`config.mk`:
```
export PLATFORM = asap7
export DESIGN_NAME = mod_exp_engine
export DESIGN_NICKNAME = d
export VERILOG_FILES = /design/src/rtl/modexp_pkg.sv /design/src/rtl/mod_mult.sv /design/src/rtl/mod_exp_engine.sv
export SDC_FILE = /design/constraint.sdc
export NUM_CORES = 1
export LEC_CHECK = 0
export BUFFER_PORTS_ARGS = -buffer_cell BUFx2_ASAP7_75t_R
export CORE_UTILIZATION = 55
export CORNER = WC
export DETAILED_ROUTE_END_ITERATION = 8
export PLACE_DENSITY = 0.74
export SYNTH_ARGS = -nofsm -noshare
export SYNTH_HDL_FRONTEND = slang
export SYNTH_HIERARCHICAL = 1
export SYNTH_MINIMUM_KEEP_SIZE = 0
export SYNTH_SLANG_ARGS = --single-unit
```
`constraint.sdc`:
```
# times in ps, capacitances in fF
create_clock -name clk_in -period 3850 [get_ports clk_in]
set_input_delay 577.5 -clock clk_in [delete_from_list [all_inputs] [get_ports clk_in]]
set_output_delay 577.5 -clock clk_in [all_outputs]
set_load 0.5 [all_outputs]
```
`src/rtl/modexp_pkg.sv`:
```
// modexp_pkg: shared definitions for the modular exponentiation engine.
//   state_e      : engine FSM state encoding (also exported on the debug port)
//   MODMULT_LAT  : cycles from mod_mult start pulse to its done pulse
//   idx_width    : width of an exponent bit index for a given exponent width
//   IDX_WIDTH    : index width for the default 32-bit exponent
package modexp_pkg;

    typedef enum logic [2:0] {
        S_IDLE   = 3'd0,
        S_CHECK  = 3'd1,
        S_REDUCE = 3'd2,
        S_SQUARE = 3'd3,
        S_MULT   = 3'd4,
        S_DONE   = 3'd5
    } state_e;

    // One cycle per multiplier bit plus the cycle that presents the start.
    function automatic int MODMULT_LAT(input int key_width);
        return key_width + 1;
    endfunction

    // A 1-bit exponent still needs a 1-bit index register.
    function automatic int idx_width(input int exp_width);
        return (exp_width > 1) ? $clog2(exp_width) : 1;
    endfunction

    localparam int DEFAULT_EXP_WIDTH = 32;
    localparam int IDX_WIDTH         = idx_width(DEFAULT_EXP_WIDTH);

endpackage

```
`src/rtl/mod_mult.sv`:
```
// mod_mult: bit-serial interleaved shift-add modular multiplier, r = a*b mod m.
// Ports:
//   clk_in, rst_n_in : clock, asynchronous active-low reset
//   ready_in         : start request, accepted only when not busy
//   abort_in         : drop the running multiplication
//   a_in, b_in, m_in : operands, latched on accept; requires b < m
//   busy_out         : high from the accept edge until the done pulse
//   valid_out        : one-cycle done pulse, KEY_WIDTH cycles after accept
//   r_out            : result, valid while valid_out is high
// Handshake: ready_in is a request sampled on a rising edge while busy_out is
// low; that edge is the accept edge. valid_out rises exactly KEY_WIDTH edges
// later, on the same edge busy_out falls, so a new request can be presented in
// the valid_out cycle and accepted on the following edge.
module mod_mult #(
    parameter int KEY_WIDTH = 32
) (
    input  logic                 clk_in,
    input  logic                 rst_n_in,
    input  logic                 ready_in,
    input  logic                 abort_in,
    input  logic [KEY_WIDTH-1:0] a_in,
    input  logic [KEY_WIDTH-1:0] b_in,
    input  logic [KEY_WIDTH-1:0] m_in,
    output logic                 busy_out,
    output logic                 valid_out,
    output logic [KEY_WIDTH-1:0] r_out
);

    localparam int CW = (KEY_WIDTH > 1) ? $clog2(KEY_WIDTH) : 1;

    logic [KEY_WIDTH-1:0] a_q, b_q, m_q, r_q;
    logic [CW-1:0]        j_q;
    logic                 busy_q, valid_q;

    // R < m and b < m, so 2R + b < 3m fits in KEY_WIDTH+2 bits and two
    // conditional subtractions bring it back below m.
    logic [KEY_WIDTH+1:0] sum, s1, s2, m_ext;

    always_comb begin
        m_ext = {2'b00, m_q};
        sum   = {1'b0, r_q, 1'b0} + {2'b00, (a_q[j_q] ? b_q : '0)};
        s1    = (sum >= m_ext) ? (sum - m_ext) : sum;
        s2    = (s1 >= m_ext) ? (s1 - m_ext) : s1;
    end

    always_ff @(posedge clk_in or negedge rst_n_in) begin
        if (!rst_n_in) begin
            a_q     <= '0;
            b_q     <= '0;
            m_q     <= '0;
            r_q     <= '0;
            j_q     <= '0;
            busy_q  <= 1'b0;
            valid_q <= 1'b0;
        end else begin
            valid_q <= 1'b0;
            if (abort_in) begin
                busy_q <= 1'b0;
            end else if (busy_q) begin
                r_q <= s2[KEY_WIDTH-1:0];
                if (j_q == '0) begin
                    busy_q  <= 1'b0;
                    valid_q <= 1'b1;
                end else begin
                    j_q <= j_q - 1'b1;
                end
            end else if (ready_in) begin
                a_q    <= a_in;
                b_q    <= b_in;
                m_q    <= m_in;
                r_q    <= '0;
                j_q    <= CW'(KEY_WIDTH - 1);
                busy_q <= 1'b1;
            end
        end
    end

    assign busy_out  = busy_q;
    assign valid_out = valid_q;
    assign r_out     = r_q;

endmodule

```
`src/rtl/mod_exp_engine.sv`:
```
// mod_exp_engine: value_in^exponent_in mod modulus_in, MSB-first
// square-and-multiply on top of the bit-serial mod_mult.
// Ports:
//   clk_in, rst_n_in  : clock, asynchronous active-low reset
//   ready_in          : start request, sampled only in IDLE
//   value_in          : base (MSG_WIDTH), may exceed the modulus
//   modulus_in        : modulus (KEY_WIDTH)
//   exponent_in       : exponent (EXP_WIDTH)
//   abort_in          : cancel the running operation
//   value_out         : result, held until the next completion
//   busy_out          : accept edge until the edge valid_out falls (or abort)
//   valid_out         : one-cycle completion pulse
//   error_out         : qualifies valid_out, modulus was zero
//   state_out         : current FSM state (debug)
// Handshake: ready_in is sampled on a rising edge while the FSM is IDLE, no
// completion pulse is showing and abort_in is low; that edge is the accept edge
// and latches all operands. valid_out pulses for one cycle; the next request is
// accepted on the edge after valid_out falls at the earliest.
// Build option MODEXP_LZ_SKIP_EN: start at the highest set exponent bit and
// skip multiplies for zero bits (faster, but the latency depends on the
// exponent). Undefined: constant-time square-and-multiply-always.
module mod_exp_engine
    import modexp_pkg::*;
#(
    parameter int MSG_WIDTH = 16,
    parameter int KEY_WIDTH = 32,
    parameter int EXP_WIDTH = 32
) (
    input  logic                 clk_in,
    input  logic                 rst_n_in,
    input  logic                 ready_in,
    input  logic [MSG_WIDTH-1:0] value_in,
    input  logic [KEY_WIDTH-1:0] modulus_in,
    input  logic [EXP_WIDTH-1:0] exponent_in,
    input  logic                 abort_in,
    output logic [KEY_WIDTH-1:0] value_out,
    output logic                 busy_out,
    output logic                 valid_out,
    output logic                 error_out,
    output logic [2:0]           state_out
);

    localparam int IW = idx_width(EXP_WIDTH);

    state_e               state_q, state_d;
    logic [MSG_WIDTH-1:0] value_q;
    logic [KEY_WIDTH-1:0] mod_q;
    logic [EXP_WIDTH-1:0] exp_q;
    logic [KEY_WIDTH-1:0] acc_q, acc_d;
    logic [KEY_WIDTH-1:0] base_q, base_d;
    logic [IW-1:0]        idx_q, idx_d;
    logic                 err_q, err_d;
    logic [KEY_WIDTH-1:0] value_out_q;
    logic                 error_q, valid_q, busy_q;

    logic                 accept;
    logic                 mm_start, mm_busy, mm_valid;
    logic                 op_reduce, op_square;
    logic [KEY_WIDTH-1:0] mm_a, mm_b, mm_r;

    // Blocked while the completion pulse is showing so busy_out can fall
    // together with valid_out.
    assign accept = ready_in && !abort_in && !valid_q;

`ifdef MODEXP_LZ_SKIP_EN
    logic [IW-1:0] msb_idx;

    always_comb begin
        msb_idx = '0;
        for (int k = 0; k < EXP_WIDTH; k++) begin
            if (exp_q[k]) msb_idx = IW'(k);
        end
    end
`endif

    // The next multiplication is started in the cycle its predecessor reports
    // done, with operands taken from the next-state values, so every multiply
    // state lasts exactly MODMULT_LAT cycles.
    always_comb begin
        state_d   = state_q;
        acc_d     = acc_q;
        base_d    = base_q;
        idx_d     = idx_q;
        err_d     = err_q;
        mm_start  = 1'b0;
        op_reduce = 1'b0;
        op_square = 1'b0;

        case (state_q)
            S_IDLE: begin
                if (accept) begin
                    err_d   = 1'b0;
                    state_d = S_CHECK;
                end
            end
            S_CHECK: begin
                if (mod_q == '0) begin
                    acc_d   = '0;
                    err_d   = 1'b1;
                    state_d = S_DONE;
                end else if (mod_q == KEY_WIDTH'(1)) begin
                    acc_d   = '0;
                    state_d = S_DONE;
                end else if (exp_q == '0) begin
                    acc_d   = KEY_WIDTH'(1);
                    state_d = S_DONE;
                end else begin
                    acc_d     = KEY_WIDTH'(1);
`ifdef MODEXP_LZ_SKIP_EN
                    idx_d     = msb_idx;
`else
                    idx_d     = IW'(EXP_WIDTH - 1);
`endif
                    state_d   = S_REDUCE;
                    mm_start  = 1'b1;
                    op_reduce = 1'b1;
                end
            end
            S_REDUCE: begin
                if (mm_valid) begin
                    base_d = mm_r;
`ifdef MODEXP_LZ_SKIP_EN
                    // The top exponent bit is 1 by construction: acc starts at b.
                    acc_d = mm_r;
                    if (idx_q == '0) begin
                        state_d = S_DONE;
                    end else begin
                        idx_d     = idx_q - 1'b1;
                        state_d   = S_SQUARE;
                        mm_start  = 1'b1;
                        op_square = 1'b1;
                    end
`else
                    state_d   = S_SQUARE;
                    mm_start  = 1'b1;
                    op_square = 1'b1;
`endif
                end
            end
            S_SQUARE: begin
                if (mm_valid) begin
                    acc_d = mm_r;
`ifdef MODEXP_LZ_SKIP_EN
                    if (exp_q[idx_q]) begin
                        state_d  = S_MULT;
                        mm_start = 1'b1;
                    end else if (idx_q == '0) begin
                        state_d = S_DONE;
                    end else begin
                        idx_d     = idx_q - 1'b1;
                        state_d   = S_SQUARE;
                        mm_start  = 1'b1;
                        op_square = 1'b1;
                    end
`else
                    state_d  = S_MULT;
                    mm_start = 1'b1;
`endif
                end
            end
            S_MULT: begin
                if (mm_valid) begin
                    // The product is always computed; a zero bit discards it.
                    if (exp_q[idx_q]) acc_d = mm_r;
                    if (idx_q == '0) begin
                        state_d = S_DONE;
                    end else begin
                        idx_d     = idx_q - 1'b1;
                        state_d   = S_SQUARE;
                        mm_start  = 1'b1;
                        op_square = 1'b1;
                    end
                end
            end
            S_DONE: begin
                state_d = S_IDLE;
            end
            default: begin
                state_d = S_IDLE;
            end
        endcase

        if (abort_in && state_q != S_IDLE) begin
            state_d  = S_IDLE;
            mm_start = 1'b0;
        end

        mm_a = op_reduce ? {{(KEY_WIDTH - MSG_WIDTH){1'b0}}, value_q} : acc_d;
        mm_b = op_reduce ? KEY_WIDTH'(1) : (op_square ? acc_d : base_d);
    end

    always_ff @(posedge clk_in or negedge rst_n_in) begin
        if (!rst_n_in) begin
            state_q     <= S_IDLE;
            value_q     <= '0;
            mod_q       <= '0;
            exp_q       <= '0;
            acc_q       <= KEY_WIDTH'(1);
            base_q      <= '0;
            idx_q       <= '0;
            err_q       <= 1'b0;
            value_out_q <= '0;
            error_q     <= 1'b0;
            valid_q     <= 1'b0;
            busy_q      <= 1'b0;
        end else begin
            state_q <= state_d;
            acc_q   <= acc_d;
            base_q  <= base_d;
            idx_q   <= idx_d;
            err_q   <= err_d;
            valid_q <= 1'b0;
            if (state_q == S_IDLE && accept) begin
                value_q <= value_in;
                mod_q   <= modulus_in;
                exp_q   <= exponent_in;
                busy_q  <= 1'b1;
            end
            if (state_q == S_DONE && !abort_in) begin
                value_out_q <= acc_q;
                error_q     <= err_q;
                valid_q     <= 1'b1;
            end
            if (valid_q || (abort_in && state_q != S_IDLE)) begin
                busy_q <= 1'b0;
            end
        end
    end

    mod_mult #(
        .KEY_WIDTH(KEY_WIDTH)
    ) u_mod_mult (
        .clk_in   (clk_in),
        .rst_n_in (rst_n_in),
        .ready_in (mm_start),
        .abort_in (abort_in && mm_busy),
        .a_in     (mm_a),
        .b_in     (mm_b),
        .m_in     (mod_q),
        .busy_out (mm_busy),
        .valid_out(mm_valid),
        .r_out    (mm_r)
    );

    assign value_out = value_out_q;
    assign error_out = error_q;
    assign valid_out = valid_q;
    assign busy_out  = busy_q;
    assign state_out = state_q;

endmodule
```
`asap7_excerpts/config.mk`:
```
# Excerpt of asap7/config.mk
# A value set with ?= is a default, which the design's own settings replace.
export DONT_USE_CELLS          = *x1p*_ASAP7* *xp*_ASAP7*
export DONT_USE_CELLS          += SDF* ICG*
export IO_PLACER_H             ?= M4
export IO_PLACER_V             ?= M5
export MIN_ROUTING_LAYER       ?= M2
export MIN_CLK_ROUTING_LAYER   ?= M4
export MAX_ROUTING_LAYER       ?= M7
```
`asap7_excerpts/tech.lef`:
```
# Excerpt of asap7/lef/asap7_tech_1x_201209.lef
LAYER M1
  TYPE ROUTING ;
  DIRECTION VERTICAL ;
  PITCH 0.036 ;
  WIDTH 0.018 ;
END M1
LAYER M2
  TYPE ROUTING ;
  DIRECTION HORIZONTAL ;
  WIDTH 0.018 ;
  PITCH 0.045 0.036 ;
END M2
LAYER M3
  TYPE ROUTING ;
  DIRECTION VERTICAL ;
  PITCH 0.036 ;
  WIDTH 0.018 ;
END M3
LAYER M4
  TYPE ROUTING ;
  DIRECTION HORIZONTAL ;
  PITCH 0.048 ;
  WIDTH 0.024 ;
END M4
LAYER M5
  TYPE ROUTING ;
  DIRECTION VERTICAL ;
  PITCH 0.048 ;
  WIDTH 0.024 ;
END M5
LAYER M6
  TYPE ROUTING ;
  DIRECTION HORIZONTAL ;
  PITCH 0.064 ;
  WIDTH 0.032 ;
END M6
LAYER M7
  TYPE ROUTING ;
  DIRECTION VERTICAL ;
  PITCH 0.064 ;
  WIDTH 0.032 ;
  TYPE ROUTING ;
  DIRECTION VERTICAL ;
END M7
# Excerpt of asap7/lef/asap7sc7p5t_28_R_1x_220121a.lef
SITE asap7sc7p5t
  CLASS CORE ;
  SIZE 0.054 BY 0.270 ;
END asap7sc7p5t
```
`asap7_excerpts/setRC.tcl`:
```
# Excerpt of asap7/setRC.tcl
# kohm/um and fF/um, for estimates until the routed wires are extracted.
set_layer_rc -layer M2 -resistance 4.62311E-02 -capacitance 1.84542E-01
set_layer_rc -layer M3 -resistance 3.63251E-02 -capacitance 1.53955E-01
set_layer_rc -layer M4 -resistance 2.03083E-02 -capacitance 1.89434E-01
set_layer_rc -layer M5 -resistance 1.93005E-02 -capacitance 1.71593E-01
set_layer_rc -layer M6 -resistance 1.18619E-02 -capacitance 1.76146E-01
set_layer_rc -layer M7 -resistance 1.25311E-02 -capacitance 1.47030E-01
set_wire_rc -signal -resistance 3.23151E-02 -capacitance 1.73323E-01
set_wire_rc -clock -resistance 5.13971E-02 -capacitance 1.44549E-01
```
`asap7_excerpts/cells.lib`:
```
/* Excerpt of the cell library that the flow read, with its values unchanged. Cells: for some kinds
   of gate, the type with the most instances after synthesis (run 1). Some cells of the worst setup
   path after layout (run 1) are included. Some of that path's arcs have their delay table, with
   only the index points near the path's slews and loads. Of an arc's conditions, only those that
   set its delay on the path are kept. Units and nominal conditions, the same in each file, are
   given once. Other cells, attributes and tables are omitted. */
/* asap7/lib/NLDM/asap7sc7p5t_AO_RVT_SS_nldm_211120.lib.gz */
library (asap7sc7p5t_AO_RVT_SS_nldm_211120) {
  delay_model : table_lookup;
  capacitive_load_unit (1,ff);
  leakage_power_unit : "1pW";
  time_unit : "1ps";
  voltage_unit : "1V";
  nom_temperature : 100;
  nom_voltage : 0.63;
  operating_conditions (PVT_0P63V_100C) {
    process : 1;
    temperature : 100;
    voltage : 0.63;
  }
  cell (AO21x1_ASAP7_75t_R) {
    area : 0.08748;
    leakage_power () {
      value : 1595.57;
    }
    pin (Y) {
      direction : output;
      function : "(A1 * A2) + (B)";
    }
    pin (A1) {
      direction : input;
      capacitance : 0.514506;
      rise_capacitance : 0.514506;
      fall_capacitance : 0.50706;
    }
    pin (A2) {
      direction : input;
      capacitance : 0.528252;
      rise_capacitance : 0.528014;
      fall_capacitance : 0.528252;
    }
    pin (B) {
      direction : input;
      capacitance : 0.529141;
      rise_capacitance : 0.525341;
      fall_capacitance : 0.529141;
    }
  }
}
/* asap7/lib/NLDM/asap7sc7p5t_INVBUF_RVT_SS_nldm_220122.lib.gz */
library (asap7sc7p5t_INVBUF_RVT_SS_nldm_211120) {
  lu_table_template (delay_template_7x7_x1) {
    variable_1 : input_net_transition;
    variable_2 : total_output_net_capacitance;
  }
  cell (INVx1_ASAP7_75t_R) {
    area : 0.04374;
    leakage_power () {
      value : 707.158;
    }
    pin (Y) {
      direction : output;
      function : "!A";
    }
    pin (A) {
      direction : input;
      capacitance : 0.578766;
      rise_capacitance : 0.578766;
      fall_capacitance : 0.578112;
    }
  }
  cell (INVx2_ASAP7_75t_R) {
    area : 0.05832;
    pin (Y) {
      direction : output;
      function : "!A";
      timing () {
        related_pin : "A";
        timing_sense : negative_unate;
        timing_type : combinational;
        cell_rise (delay_template_7x7_x1) {
          index_1 ("40, 80, 160");
          index_2 ("5.76, 11.52, 23.04");
          values ( \
            "36.1645, 54.5015, 91.3986", \
            "49.1032, 69.9361, 106.631", \
            "65.9546, 95.3076, 137.415" \
          );
        }
      }
    }
    pin (A) {
      direction : input;
      capacitance : 1.10936;
      rise_capacitance : 1.10936;
      fall_capacitance : 1.10765;
    }
  }
}
/* asap7/lib/NLDM/asap7sc7p5t_SEQ_RVT_SS_nldm_220123.lib */
library (asap7sc7p5t_SEQ_RVT_SS_nldm_220123) {
  lu_table_template (delay_template_7x7) {
    variable_1 : input_net_transition;
    variable_2 : total_output_net_capacitance;
  }
  cell (DFFASRHQNx1_ASAP7_75t_R) {
    area : 0.37908;
    leakage_power () {
      value : 4004.39;
    }
    pin (QN) {
      direction : output;
      function : "IQN";
      timing () {
        related_pin : "CLK";
        timing_sense : non_unate;
        timing_type : rising_edge;
        cell_fall (delay_template_7x7) {
          index_1 ("20, 40");
          index_2 ("0.72, 1.44");
          values ( \
            "85.879, 95.2297", \
            "92.7843, 102.134" \
          );
        }
      }
    }
    pin (CLK) {
      direction : input;
      capacitance : 0.433982;
      rise_capacitance : 0.433982;
      fall_capacitance : 0.433396;
    }
    pin (D) {
      direction : input;
      capacitance : 0.527811;
      rise_capacitance : 0.527811;
      fall_capacitance : 0.521693;
    }
    pin (RESETN) {
      direction : input;
      capacitance : 0.704025;
      rise_capacitance : 0.704025;
      fall_capacitance : 0.701066;
    }
    pin (SETN) {
      direction : input;
      capacitance : 1.02641;
      rise_capacitance : 1.02641;
      fall_capacitance : 1.0259;
    }
    ff (IQN,IQNN) {
      clear : "!SETN";
      clocked_on : "CLK";
      next_state : "!D";
      preset : "!RESETN";
    }
  }
}
/* asap7/lib/NLDM/asap7sc7p5t_SIMPLE_RVT_SS_nldm_211120.lib.gz */
library (asap7sc7p5t_SIMPLE_RVT_SS_nldm_211120) {
  lu_table_template (delay_template_7x7_x1) {
    variable_1 : input_net_transition;
    variable_2 : total_output_net_capacitance;
  }
  cell (AND2x2_ASAP7_75t_R) {
    area : 0.08748;
    leakage_power () {
      value : 2258.46;
    }
    pin (Y) {
      direction : output;
      function : "(A * B)";
    }
    pin (A) {
      direction : input;
      capacitance : 0.447496;
      rise_capacitance : 0.447496;
      fall_capacitance : 0.437154;
    }
    pin (B) {
      direction : input;
      capacitance : 0.490388;
      rise_capacitance : 0.489888;
      fall_capacitance : 0.490388;
    }
  }
  cell (FAx1_ASAP7_75t_R) {
    area : 0.20412;
    pin (CON) {
      direction : output;
      function : "(!A * !B) + (!A * !CI) + (!B * !CI)";
    }
    pin (SN) {
      direction : output;
      function : "(A * B * !CI) + (A * !B * CI) + (!A * B * CI) + (!A * !B * !CI)";
      timing () {
        related_pin : "CON";
        timing_sense : negative_unate;
        timing_type : combinational_fall;
        when : "(A * B * !CI)";
        cell_fall (delay_template_7x7_x1) {
          index_1 ("80, 160");
          index_2 ("0.72, 1.44, 2.88, 5.76");
          values ( \
            "32.0357, 40.5144, 53.7964, 74.6572", \
            "42.3928, 54.2927, 72.6105, 100.436" \
          );
        }
      }
    }
    pin (A) {
      direction : input;
      capacitance : 1.68142;
      rise_capacitance : 1.68142;
      fall_capacitance : 1.67812;
    }
    pin (B) {
      direction : input;
      capacitance : 1.83977;
      rise_capacitance : 1.83875;
      fall_capacitance : 1.83977;
    }
    pin (CI) {
      direction : input;
      capacitance : 1.3961;
      rise_capacitance : 1.3915;
      fall_capacitance : 1.3961;
    }
  }
  cell (NOR2x1_ASAP7_75t_R) {
    area : 0.08748;
    pin (Y) {
      direction : output;
      function : "(!A * !B)";
      timing () {
        related_pin : "B";
        timing_sense : negative_unate;
        timing_type : combinational;
        cell_fall (delay_template_7x7_x1) {
          index_1 ("20, 40, 80, 160, 320");
          index_2 ("0.72, 1.44, 2.88");
          values ( \
            "15.4593, 19.281, 26.4083", \
            "20.5977, 25.8017, 33.9297", \
            "27.8939, 35.2207, 46.3748", \
            "38.4387, 48.4326, 64.1508", \
            "53.7454, 67.3051, 89.0294" \
          );
        }
      }
    }
    pin (A) {
      direction : input;
      capacitance : 0.940205;
      rise_capacitance : 0.913092;
      fall_capacitance : 0.940205;
    }
    pin (B) {
      direction : input;
      capacitance : 0.955654;
      rise_capacitance : 0.955654;
      fall_capacitance : 0.953931;
    }
  }
}
```
# After elaboration in Yosys (flattened, before gate mapping)

Cells that the tools add are included.

Input port bits: 84
Bits in registers: 323
Word-level logic and storage cells: 136
Output and inout bits: 38

Equal/unequal tests: 18
Multiplexer cells: 62
Reductions and logical operators: 26
Add/sub/neg operators: 5
$lt $le $gt $ge: 4
Bitwise logic cells: 2

Operators by type and width:

| operator            | number |
|---|---|
| $mux 32             | 12 |
| $pmux 32 s3         | 1 |
| $ge 34x32->1        | 2 |
| $logic_not 32->1    | 2 |
| $mux 5              | 8 |
| $add 33x32->34      | 1 |
| $mux 34             | 1 |
| $sub 34x32->34      | 1 |
| $eq 32x1->1 const B | 1 |
| $sub 32x32->32      | 1 |
| $mux 3              | 9 |
| $mux 1              | 24 |
| $pmux 3 s5          | 1 |
| $ne 2x2->1 const B  | 7 |
| $lt 5x6->1 const B  | 2 |
| $bmux 1 s5          | 2 |
| $logic_not 5->1     | 2 |
| $pmux 5 s2          | 1 |
| $sub 5x1->5 const B | 2 |
| $ne 3x2->1 const B  | 3 |
| $reduce_and 3->1    | 3 |
| $reduce_bool 2->1   | 4 |
| $eq 3x2->1 const B  | 2 |
| $eq 3x3->1 const B  | 2 |
| 15 further kinds    | 23 |

# Depth between registers and ports, before layout

Gate-level depths: netlist (run 1).

Depth after elaboration: 9
Mapped depth: 51
Mapped depth without buffers: 36

# Cells and area by module

Netlist (run 1), hierarchy kept.

Modules (own cells, without submodules):

| module         | cells an instance | area an instance (um2) | instances | sequential area each (um2) |
|---|---|---|---|---|
| mod_mult       | 2167              | 268.972                | 1         | 51.176 |
| mod_exp_engine | 928               | 135.361                | 1         | 71.267 |

# Worst setup path before layout (run 1)

Ideal clock, no wire load.

Path kind: register -> register
Start: reg u_mod_mult.j_q[1]
End: reg u_mod_mult.r_q[29], in the netlist u_mod_mult/r_out[29]
Arrival: 2137.1 ps
Setup slack: 1678.2 ps
Data required time: 3815.4 ps
Path buffers: 12
Library setup time: 34.6 ps
Stages on the path, launching flop included: 47
Clock period less this slack: 2171.8 ps
Path through: DFFASRHQNx1 INVx1 OA211x2 OR3x1 AOI221x1 BUFx3 BUFx6f BUFx3 BUFx2 OR3x1 NOR2x1 FAx1 INVx1 FAx1 FAx1 INVx1 OR4x1 OA211x2 [11 not listed] BUFx6f BUFx2 NAND2x1 OA21x2 BUFx2 FAx1 AND3x1 AO221x1 AO31x2 AO221x1 AO21x1 AOI211x1 OA211x2 BUFx6f NOR2x1 BUFx3 AND2x2 AO21x1

Word-level cells in the longest chain between the ends: 9
Elaborated cells on any way between the ends: 11
Classes of those cells: 3 x add/sub; 2 x order compare; 6 x mux

Ends and longest elaborated chain:

| item                                                  | line           | text |
|---|---|---|
| from (decl)                                           | mod_mult.sv:32 | `logic [CW-1:0] j_q;` |
| from (signal assigned)                                | mod_mult.sv:65 | `j_q <= j_q - 1'b1;` |
| from (signal assigned)                                | mod_mult.sv:72 | `j_q <= CW'(KEY_WIDTH - 1);` |
| $bmux 1 s5 *                                          | mod_mult.sv:41 | `sum = {1'b0, r_q, 1'b0} + {2'b00, (a_q[j_q] ? b_q : '0)};` |
| $mux 1 (implied by the code) *                        | mod_mult.sv:41 |  |
| $mux 32 *                                             | mod_mult.sv:41 |  |
| $add 33x32->34 *                                      | mod_mult.sv:41 |  |
| $sub 34x32->34 / $ge 34x32->1 (equally long branches) | mod_mult.sv:42 | `s1 = (sum >= m_ext) ? (sum - m_ext) : sum;` |
| $mux 34 *                                             | mod_mult.sv:42 |  |
| $sub 32x32->32 / $ge 34x32->1 (equally long branches) | mod_mult.sv:43 | `s2 = (s1 >= m_ext) ? (s1 - m_ext) : s1;` |
| $mux 32 *                                             | mod_mult.sv:43 |  |
| $mux 32 *                                             | mod_mult.sv:59 | `end else if (busy_q) begin` |
| to (signal assigned)                                  | mod_mult.sv:60 | `r_q <= s2[KEY_WIDTH-1:0];` |
| to (decl)                                             | mod_mult.sv:31 | `logic [KEY_WIDTH-1:0] a_q, b_q, m_q, r_q;` |

Every way passes the cells marked *; elsewhere a longest branch is shown, timed or not. The select of a mux whose other input is x is not followed.
A chain may end at the register's enable or synchronous reset.

# Worst setup path in the final report (run 1)

Start: reg u_mod_mult.j_q[0]
End: reg u_mod_mult.r_q[29], in the netlist u_mod_mult/r_out[29]

The elaborated chain is that of the path after synthesis.

# Cells and area after synthesis (run 1), for the excerpt's cell types

Cells by type:

| library cell     | number | area (um2) |
|---|---|---|
| AO21x1           | 364    | 31.843 |
| DFFASRHQNx1      | 323    | 122.443 |
| INVx1            | 318    | 13.909 |
| AND2x2           | 207    | 18.108 |
| NOR2x1           | 183    | 16.009 |
| FAx1             | 5      | 1.021 |
| INVx2            | 2      | 0.117 |
| other types (51) | 1693   | 200.883 |
| total            | 3095   | 404.333 |

# Cell delays on the worst setup path of the routed design (run 1)

With extracted wires. A load is pins plus wire; the timer also models wire resistance, so a delay can differ from the table's value at that load.

Path kind: register -> register
Launch clock arrival: 135.0 ps

Arcs:

| library cell    | timing arc | transitions  | wire delay to the input (ps) | input transition (ps) | fanout | load (fF) | arc delay (ps) |
|---|---|---|---|---|---|---|---|
| DFFASRHQNx1     | CLK to QN  | rise to fall | 0.0                          | 23.6                  | 1      | 0.57      | 85.1 |
| BUFx2           | A to Y     | fall to fall | 0.0                          | 32.3                  | 29     | 20.59     | 84.2 |
| INVx2           | A to Y     | fall to rise | 2.5                          | 117.7                 | 12     | 8.29      | 67.4 |
| AO21x1          | A2 to Y    | rise to rise | 1.4                          | 89.8                  | 1      | 1.10      | 46.4 |
| AOI221x1        | A2 to Y    | rise to fall | 0.1                          | 24.4                  | 2      | 1.80      | 36.3 |
| AO221x2         | A2 to Y    | fall to fall | 0.2                          | 55.6                  | 32     | 29.45     | 135.5 |
| NAND2x2         | B to Y     | fall to rise | 16.6                         | 183.4                 | 14     | 17.01     | 123.6 |
| NOR2x1          | B to Y     | rise to fall | 1.9                          | 167.4                 | 1      | 1.48      | 49.7 |
| FAx1            | CI to CON  | fall to rise | 0.0                          | 51.4                  | 4      | 3.46      | 77.2 |
| FAx1            | CON to SN  | rise to fall | 0.0                          | 131.2                 | 2      | 1.80      | 53.4 |
| INVx1           | A to Y     | fall to rise | 0.2                          | 91.9                  | 4      | 3.94      | 60.4 |
| FAx1            | B to CON   | rise to fall | 0.3                          | 78.4                  | 3      | 3.63      | 73.3 |
| [13 not listed] | -          | -            | -                            | -                     | -      | -         | - |
| NOR2x1          | B to Y     | rise to fall | 0.1                          | 20.4                  | 1      | 1.43      | 19.3 |
| FAx1            | CI to CON  | fall to rise | 0.1                          | 43.8                  | 5      | 3.47      | 75.0 |
| AND3x1          | B to Y     | rise to rise | 0.4                          | 130.8                 | 1      | 0.57      | 55.7 |
| AO221x1         | B1 to Y    | rise to rise | 0.0                          | 20.7                  | 1      | 1.04      | 40.9 |
| AO31x2          | A2 to Y    | rise to rise | 0.1                          | 29.9                  | 3      | 2.22      | 39.6 |
| AO221x1         | B2 to Y    | rise to rise | 0.1                          | 27.1                  | 3      | 2.65      | 53.1 |
| AO21x1          | A2 to Y    | rise to rise | 0.5                          | 48.2                  | 3      | 3.22      | 53.3 |
| AOI211x1        | A1 to Y    | rise to fall | 0.5                          | 53.7                  | 2      | 2.09      | 44.8 |
| OA211x2         | A2 to Y    | fall to fall | 0.4                          | 59.1                  | 19     | 14.04     | 100.4 |
| NOR2x1          | A to Y     | fall to rise | 1.2                          | 91.4                  | 14     | 12.81     | 112.1 |
| AND2x2          | B to Y     | rise to rise | 1.0                          | 198.8                 | 7      | 5.38      | 79.5 |
| AO21x1          | A2 to Y    | rise to rise | 1.5                          | 50.9                  | 1      | 0.60      | 36.0 |

Arrival: 2559.3 ps
Data required time: 3948.9 ps
Setup slack: 1389.5 ps

==> metrics.md, run 1 <==
| Metric | Value |
|---|---|
| DIE WIDTH | `29.1 um` |
| Row cnt | `100` |
| # clock sinks | `323` |
| Via count | `31000` |
| Endpoints failing setup | `0` |
| Drt first pass iters | `4` |
| WL final | `9.91 mm` |
| Initial Util | `0.554` |
| Setup_tns | `0 ps` |
| Synth Instances | `3095` |
| Antenna viol nets, final | `0` |
| Critical path's largest stage delay | `136 ps` |
| CTS tree | `done` |
| Setup CP Type | `register to register` |
| Cts bufs inserted | `21` |
| Die Ht | `29.1 um` |
| Post-DP HPWL | `7.75 mm` |
| FF+latch count, synth | `323` |
| Top_reg_cell synth | `DFFASRHQNx1` |
| Worst r2r path cells | `35` |
| Vias in the first global route | `27700` |
| Max-slew violations | `0` |
| Post-CTS Resized | `0` |
| CORE AREA | `730 um2` |
| First-pass GRT wire length | `15.0 mm` |
| Crit-path most repeated cell | `FAx1` |
| Synth Cell Area | `404 um2` |
| Final Skew | `14.5 ps` |
| Synth area leaders | `DFFASRHQNx1 30%, AO21x1 7.9%, XNOR2x2 4.9%` |
| Critical Path End Type | `register` |
| RSZ-0062 raised after global routing | `no` |
| Via density | `8.48` |
| Min Tclk post-route | `2460 ps` |
| Cell Area, Placed | `419 um2` |
| Worst slew margin | `0.104` |
| Htree depth | `1` |
| CTS Buffer Depth | `3` |
| Layout cell share with drive strength beyond 1 | `0.312` |
| Largest net degree at the start of global routing | `84` |
| DRC viols | `0` |
| Ys Warns | `33` |
| IO buf count | `121` |
| Hold path cells | `1` |
| Most frequent cells in the layout | `363 x AO21x1, 323 x DFFASRHQNx1, 323 x TIEHIx1, 318 x INVx1, 207 x AND2x2` |
| Total track usage | `0.134` |
| Run status | `finished, final reports clean` |
| Syn Area/Cell | `0.131 um2` |
| Ports | `122` |
| Slew @ Worst Pin | `287 ps` |
| Worst-Skew Late Latency | `137 ps` |
| Fin. Hold Viols | `0` |
| Ys async rst share | `1.00` |
| Area grow syn2layout | `5.85%` |
| Biggest area consumer among synthesized cells | `DFFASRHQNx1` |
| GRT overflow | `0` |
| Violation count after the first detailed-route iteration | `944` |
| Nets@finish | `3480` |
| DR WL/cell | `2.71 um` |
| Share of the synthesized area in the top cell type | `0.303` |
| F_max | `406 MHz` |
| Critical Path RT | `3949 ps` |
| Max-cap check violation count | `0` |
| Seq/Total Area, Yosys | `0.303` |
| Die Area | `848 um2` |
| Post-CTS Hold Fix Bufs | `0` |
| Startpoint Class | `register` |
| Setup repair bufs after CTS | `0` |
| RD Place Congestion | `0.649` |
| Clock transition at path regs | `24 ps` |
| Slowest CP cell | `AO221x2` |
| Crit Path Max Fanout | `32` |
| Root Buffer | `BUFx8` |
| Leading cell type in the layout, fill and taps excluded | `AO21x1` |
| Worst path arrival time | `2559 ps` |
| Post-route cell area | `428 um2` |
| Worst min path class | `register to register` |
| Final Cycle Share | `0.639` |
| N_diodes | `0` |
| Post-synth cell types | `58` |
critical path: cells and delay by family (launching register included):
family	cells	cell delay, ps
AOI/OAI and AO/OA	17	965
xor gates and xnor gates	1	60
adders and majority gates	4	361
buffers and inverters	4	269
DFF	1	85
and+or+nand+nor	9	648
flip-flops by register name, summed over array words and instances, names as in the netlist:
name	flops
busy_out	1
acc_q	32
error_out	1
base_q	32
exp_q	32
state_out	3
u_mod_mult/r_out	32
mod_q	32
u_mod_mult/b_q	32
u_mod_mult/valid_out	1
idx_q	5
err_q	1
u_mod_mult/m_q	32
u_mod_mult/a_q	32
u_mod_mult/busy_out	1
valid_out	1
u_mod_mult/j_q	5
value_q	16
value_out	32
cell usage after synthesis, types with 24 or more instances:
| cell type | count |
|---|---|
| OA21x2 | 158 |
| AOI21x1 | 30 |
| AO21x1 | 364 |
| BUFx6f | 24 |
| INVx1 | 318 |
| OA211x2 | 74 |
| AND3x1 | 106 |
| OAI21x1 | 51 |
| AND2x2 | 207 |
| OR4x1 | 51 |
| AO31x2 | 40 |
| NAND2x1 | 182 |
| AO32x1 | 36 |
| AO222x2 | 27 |
| AO221x1 | 30 |
| BUFx3 | 25 |
| BUFx2 | 139 |
| DFFASRHQNx1 | 323 |
| OR2x2 | 68 |
| OR3x1 | 115 |
| NOR2x1 | 183 |
| XNOR2x2 | 123 |
| AOI211x1 | 29 |
| AND4x1 | 61 |
| MAJx2 | 65 |
| AO22x1 | 32 |
per-layer routing:
| layer | share of wire | vias up | wire (um) | GRT usage |
|---|---|---|---|---|
| M1 | - | 11200 | - | - |
| M2 | 0.33 | 17200 | 3220 | 0.292 |
| M3 | 0.54 | 2302 | 5320 | 0.304 |
| M4 | 0.10 | 286 | 1000 | 0.0216 |
| M5 | 0.037 | 2 | 369 | 0.0326 |
| M6 | 0 | 0 | 0 | 0 |
| M7 | 0 | - | 0 | 0 |
layout make-up:
class                      instances  area [um2]
clock buffer                      28        7.35
timing repair buffer             152        11.7
sequential                       323         122
fill                            3932         302
multi-input combinational       2250         250
tap                              251        7.32
inverter                         320        14.0
clock inverter                    10        1.30
tie                              323        14.1
cell families (layout without fill, tap and decap cells):
family | count (synthesis) | after routing | share of synthesized area
simple gates | 1048 | 1048 | 0.242
buf+inv | 520 | 510 | 0.0794
fa+ha+maj | 70 | 70 | 0.0236
flops | 323 | 323 | 0.303
xor+xnor | 148 | 148 | 0.0588
other cells | 2 | 323 | 0.000216
compound gates | 984 | 984 | 0.293
through the flow:
step           utilization  std cells  worst slack, ps  hold WS (ps)
2_1_floorplan            -       3416             1678          83.8
6_report             0.586       3657             1390          93.3
3_5_place_dp         0.574       3619             1454          93.2
5_1_grt              0.586       3657             1309          98.9
4_1_cts              0.586       3657             1439          94.0
3_3_place_gp         0.574       3619             1502          93.7
final timing paths:
kind                       slack [ps]                    to         startpoint
min in group asynchronous         453         value_out[30]           rst_n_in
hold reg to reg                    93              idx_q[4]           idx_q[4]
hold / removal                     93              idx_q[4]           idx_q[4]
max in group asynchronous        3024              mod_q[8]           rst_n_in
setup / recovery                 1390  u_mod_mult/r_out[29]  u_mod_mult/j_q[0]
setup reg to reg                 1390  u_mod_mult/r_out[29]  u_mod_mult/j_q[0]
Power of run 1 is left out: the tool's default activity adds up to more than one toggle a clock period on the data nets, which glitch-free logic cannot reach.
==> run 2: changes to the inputs <==
- clock period: 3850 -> 2290 ps (I/O delays scaled with it)
==> metrics.md, run 2 (synthesis results as in run 1) <==
| Metric | Value |
|---|---|
| RSZ-0062 raised after global routing | `no` |
| CORE AREA | `730 um2` |
| Slowest CP cell | `FAx1` |
| Worst path arrival time | `2303 ps` |
| Total track usage | `0.136` |
| Via density | `8.53` |
| Worst hold slack | `90.2 ps` |
| Max-slew violations | `0` |
| Initial Util | `0.554` |
| Area grow syn2layout | `6.10%` |
| Post-CTS Resized | `0` |
| Min Tclk post-route | `2205 ps` |
| Max-cap check violation count | `0` |
| Crit Path Max Fanout | `19` |
| Nets@finish | `3488` |
| Layout cell share with drive strength beyond 1 | `0.314` |
| Clock transition at path regs | `24 ps` |
| N_diodes | `0` |
| Die Ht | `29.1 um` |
| Cts bufs inserted | `21` |
| Multi-input combinational cell area | `250 um2` |
| Vias in the first global route | `27900` |
| Setup CP Type | `register to register` |
| Setup_tns | `0 ps` |
| Run status | `finished, final reports clean` |
| Post-DP HPWL | `7.85 mm` |
| Dpl cells | `3622` |
| Endpoints failing setup | `0` |
| WL final | `10.1 mm` |
| First-pass GRT wire length | `15.2 mm` |
| Final Cycle Share | `0.963` |
| DR WL/cell | `2.75 um` |
| IO buf count | `121` |
| Post-route cell area | `429 um2` |
| Worst slew margin | `0.112` |
| CTS Buffer Depth | `3` |
| Root Buffer | `BUFx8` |
| Post-CTS Hold Fix Bufs | `0` |
| Ports | `122` |
| RD Place Congestion | `0.657` |
| CTS tree | `done` |
| Critical Path RT | `2387 ps` |
| Slew @ Worst Pin | `284 ps` |
| Worst-Skew Late Latency | `139 ps` |
| F_max | `453 MHz` |
| DRC viols | `0` |
| Final Non-Filler Cells | `3664` |
| Drt first pass iters | `4` |
| Worst min path class | `register to register` |
| Via count | `31300` |
| GRT overflow | `0` |
| Critical path's largest stage delay | `142 ps` |
| Antenna viol nets, final | `0` |
| Htree depth | `1` |
| Register Area | `122 um2` |
| Most frequent cells in the layout | `363 x AO21x1, 323 x DFFASRHQNx1, 323 x TIEHIx1, 318 x INVx1, 207 x AND2x2` |
| Critical Path End Type | `register` |
| Largest net degree at the start of global routing | `81` |
| DIE WIDTH | `29.1 um` |
| Final Skew | `17.7 ps` |
| Fin. Hold Viols | `0` |
| Cell Area, Placed | `420 um2` |
| # clock sinks | `323` |
| Startpoint Class | `register` |
| Row cnt | `100` |
| Violation count after the first detailed-route iteration | `924` |
| Die Area | `848 um2` |
| Leading cell type in the layout, fill and taps excluded | `AO21x1` |
| Fillers | `3965` |
run 2: changes by cell type in the layout (fill, tap and decap cells not counted), sizes merged:
cell,change
INV,-2
CKINVDC,+1
BUF,+8
run 2: final cells by class:
cell class | count | share of cell area
multi-input combinational | 2250 | 0.582
sequential | 323 | 0.285
tie | 323 | 0.0329
inverter | 320 | 0.0327
timing repair buffer | 160 | 0.0287
clock buffer | 28 | 0.0179
tap | 251 | 0.0171
clock inverter | 9 | 0.00316
run 2: per-stage QoR:
stage                util  setup WS [ps]
global placement    0.574            129
CTS                 0.587           52.5
floorplan               -            118
detailed placement  0.574           65.5
finish              0.587           84.8
global route        0.587           35.7
run 2: final timing paths:
kind,from,end,slack (ps),depth (start not counted)
setup reg to reg,u_mod_mult/j_q[1],u_mod_mult/r_out[29],85,34
max in group asynchronous,rst_n_in,acc_q[0],1541,4
hold reg to reg,err_q,err_q,90,1
setup / recovery,u_mod_mult/j_q[1],u_mod_mult/r_out[29],85,34
min in group asynchronous,rst_n_in,value_out[25],219,1
hold / removal,err_q,err_q,90,1
run 2: critical path: cells and delay by family, from the launching register on:
kind,cells,cell delay (ps)
AOI/OAI and AO/OA,16,835
and+or+nand+nor,10,575
adders and majority gates,4,382
buffers and inverters,3,193
DFF,1,126
xor gates and xnor gates,1,46
run 2: metal layers:
| layer | wire [um] | share of wire | GRT usage |
|---|---|---|---|
| M4 | 1020 | 0.10 | 0.0202 |
| M5 | 348 | 0.035 | 0.0306 |
| M2 | 3300 | 0.33 | 0.300 |
| M6 | 1 | 0.000099 | 0 |
| M7 | 20 | 0.0020 | 0.00235 |
| M3 | 5390 | 0.53 | 0.307 |
run 2: what timing repair did:
action | in CTS | in global routing
setup buffers | 0 | 5
endpoints found under the setup margin | 0 | 12
hold endpoints to repair | 0 | 0
Power of run 2 is left out for the same reason.
==> run 3: changes to the inputs <==
--- a/config.mk
+++ b/config.mk
@@ -8,2 +8,3 @@
 export BUFFER_PORTS_ARGS = -buffer_cell BUFx2_ASAP7_75t_R
+export CORE_MARGIN = 2.5
 export CORE_UTILIZATION = 55
--- a/constraint.sdc
+++ b/constraint.sdc
@@ -4,2 +4,2 @@
 set_output_delay 343.5 -clock clk_in [all_outputs]
-set_load 0.5 [all_outputs]
+set_load 1 [all_outputs]
==> metrics.md, run 3 (synthesis results as in run 1) <==
| Metric | Value |
|---|---|
| Run status | `finished, final reports clean` |
| FF-to-FF Start | `u_mod_mult/j_q[0]` |
| # clock sinks | `323` |
| Largest net degree at the start of global routing | `85` |
| M4 Routed Length | `1.11 mm` |
| Worst Setup SP | `u_mod_mult/j_q[0]` |
| Worst slew margin | `0.204` |
| WHS Endpoint | `err_q` |
| Setup repair bufs after CTS | `0` |
| Drt first pass iters | `5` |
| Worst reg-to-reg setup slack | `71 ps` |
| N_diodes | `0` |
| Crit Path Max Fanout | `29` |
| DIE WIDTH | `32.1 um` |
| Min Tclk post-route | `2219 ps` |
| Row cnt | `99` |
| Post-DP HPWL | `7.97 mm` |
| Layout cell share with drive strength beyond 1 | `0.313` |
| Worst min path class | `register to register` |
| WL final | `10.2 mm` |
| WL M2 | `3.24 mm` |
| Worst path arrival time | `2337 ps` |
| Initial Util | `0.559` |
| WL M3 | `5.41 mm` |
| Via count | `31100` |
| DR WL/cell | `2.78 um` |
| First-pass GRT wire length | `15.2 mm` |
| Worst r2r path cells | `35` |
| Endpoints failing setup | `0` |
| Die Area | `1030 um2` |
| Setup CP Type | `register to register` |
| Final Skew | `15.4 ps` |
| Area grow syn2layout | `5.88%` |
| Root Buffer | `BUFx8` |
| Critical path's largest stage delay | `137 ps` |
| Hold path startpoint | `err_q` |
| DRC viols | `0` |
| CTS Buffer Depth | `3` |
| Startpoint Class | `register` |
| Max-cap check violation count | `0` |
| F_max | `451 MHz` |
| Violation count after the first detailed-route iteration | `1011` |
| Critical Path End Type | `register` |
| Crit-path most repeated cell | `FAx1` |
| Setup_tns | `0 ps` |
| Fin. Hold Viols | `0` |
| Ports | `122` |
| Final Cycle Share | `0.969` |
| Clock transition at path regs | `24 ps` |
| RD Place Congestion | `0.654` |
| Die Ht | `32.1 um` |
| IO buf count | `121` |
| Cts bufs inserted | `21` |
| RSZ-0062 raised after global routing | `no` |
| Slowest CP cell | `FAx1` |
| Max-slew violations | `0` |
| Via density | `8.52` |
| Vias in the first global route | `27900` |
| Slew @ Worst Pin | `255 ps` |
| CTS tree | `done` |
| Total track usage | `0.112` |
| Leading cell type in the layout, fill and taps excluded | `AO21x1` |
| CORE AREA | `723 um2` |
| Htree depth | `1` |
| Critical Path RT | `2408 ps` |
| Worst-Skew Late Latency | `138 ps` |
| Antenna viol nets, final | `0` |
| Nets@finish | `3482` |
| R2r endpoint | `u_mod_mult/r_out[30]` |
| Most frequent cells in the layout | `363 x AO21x1, 323 x DFFASRHQNx1, 323 x TIEHIx1, 318 x INVx1, 207 x AND2x2` |
| Hold path cells | `1` |
| GRT overflow | `0` |
[run 3: worst max-delay path: cells and delay by family (launching register included)]
kind | cells | cell delay (ps)
xor+xnor | 1 | 59
compound gates | 17 | 863
buf+inv | 4 | 272
simple gates | 9 | 528
fa+ha+maj | 4 | 372
flops | 1 | 85
[run 3: worst max-delay path by stage]
stage | to | slack, ps | cells after the start
floorplan | u_mod_mult/r_out[29] | 118 | 46
global placement | u_mod_mult/r_out[29] | 136 | 35
detailed placement | u_mod_mult/r_out[29] | 76 | 35
CTS | u_mod_mult/r_out[29] | 63 | 35
global route | u_mod_mult/r_out[30] | 6 | 35
finish | u_mod_mult/r_out[30] | 71 | 35
[run 3: per-layer routing]
layer  up-vias  GRT usage  part of all wire
M1       11200          -                 -
M4         279     0.0210              0.11
M6           0          0           0.00039
M2       17300      0.235              0.32
M3        2359      0.254              0.53
M7           -          0                 0
M5           4     0.0280             0.039
[run 3: cell type report]
cell class	instances	area, um2
clock buffer	24	6.78
tap	248	7.23
fill	3879	295
clock inverter	14	1.90
inverter	320	14.0
sequential	323	122
multi-input combinational	2250	250
timing repair buffer	154	11.8
tie	323	14.1
[run 3: repair_timing]
action,in CTS,in global routing
hold buffers,0,0
endpoints found under the setup margin,0,15
resized for setup,0,1
[run 3: stage by stage]
| stage | cell area (um2) | hold WS (ps) | std cells | utilization | setup slack [ps] |
|---|---|---|---|---|---|
| detailed placement | 419 | 88.0 | 3618 | 0.580 | 75.6 |
| finish | 428 | 87.1 | 3656 | 0.592 | 70.6 |
| global route | 428 | 92.3 | 3656 | 0.592 | 5.55 |
| global placement | 419 | 88.0 | 3618 | 0.580 | 136 |
| floorplan | 418 | 83.8 | 3416 | - | 118 |
| CTS | 428 | 87.7 | 3656 | 0.592 | 63.5 |
Power of run 3 is left out for the same reason.
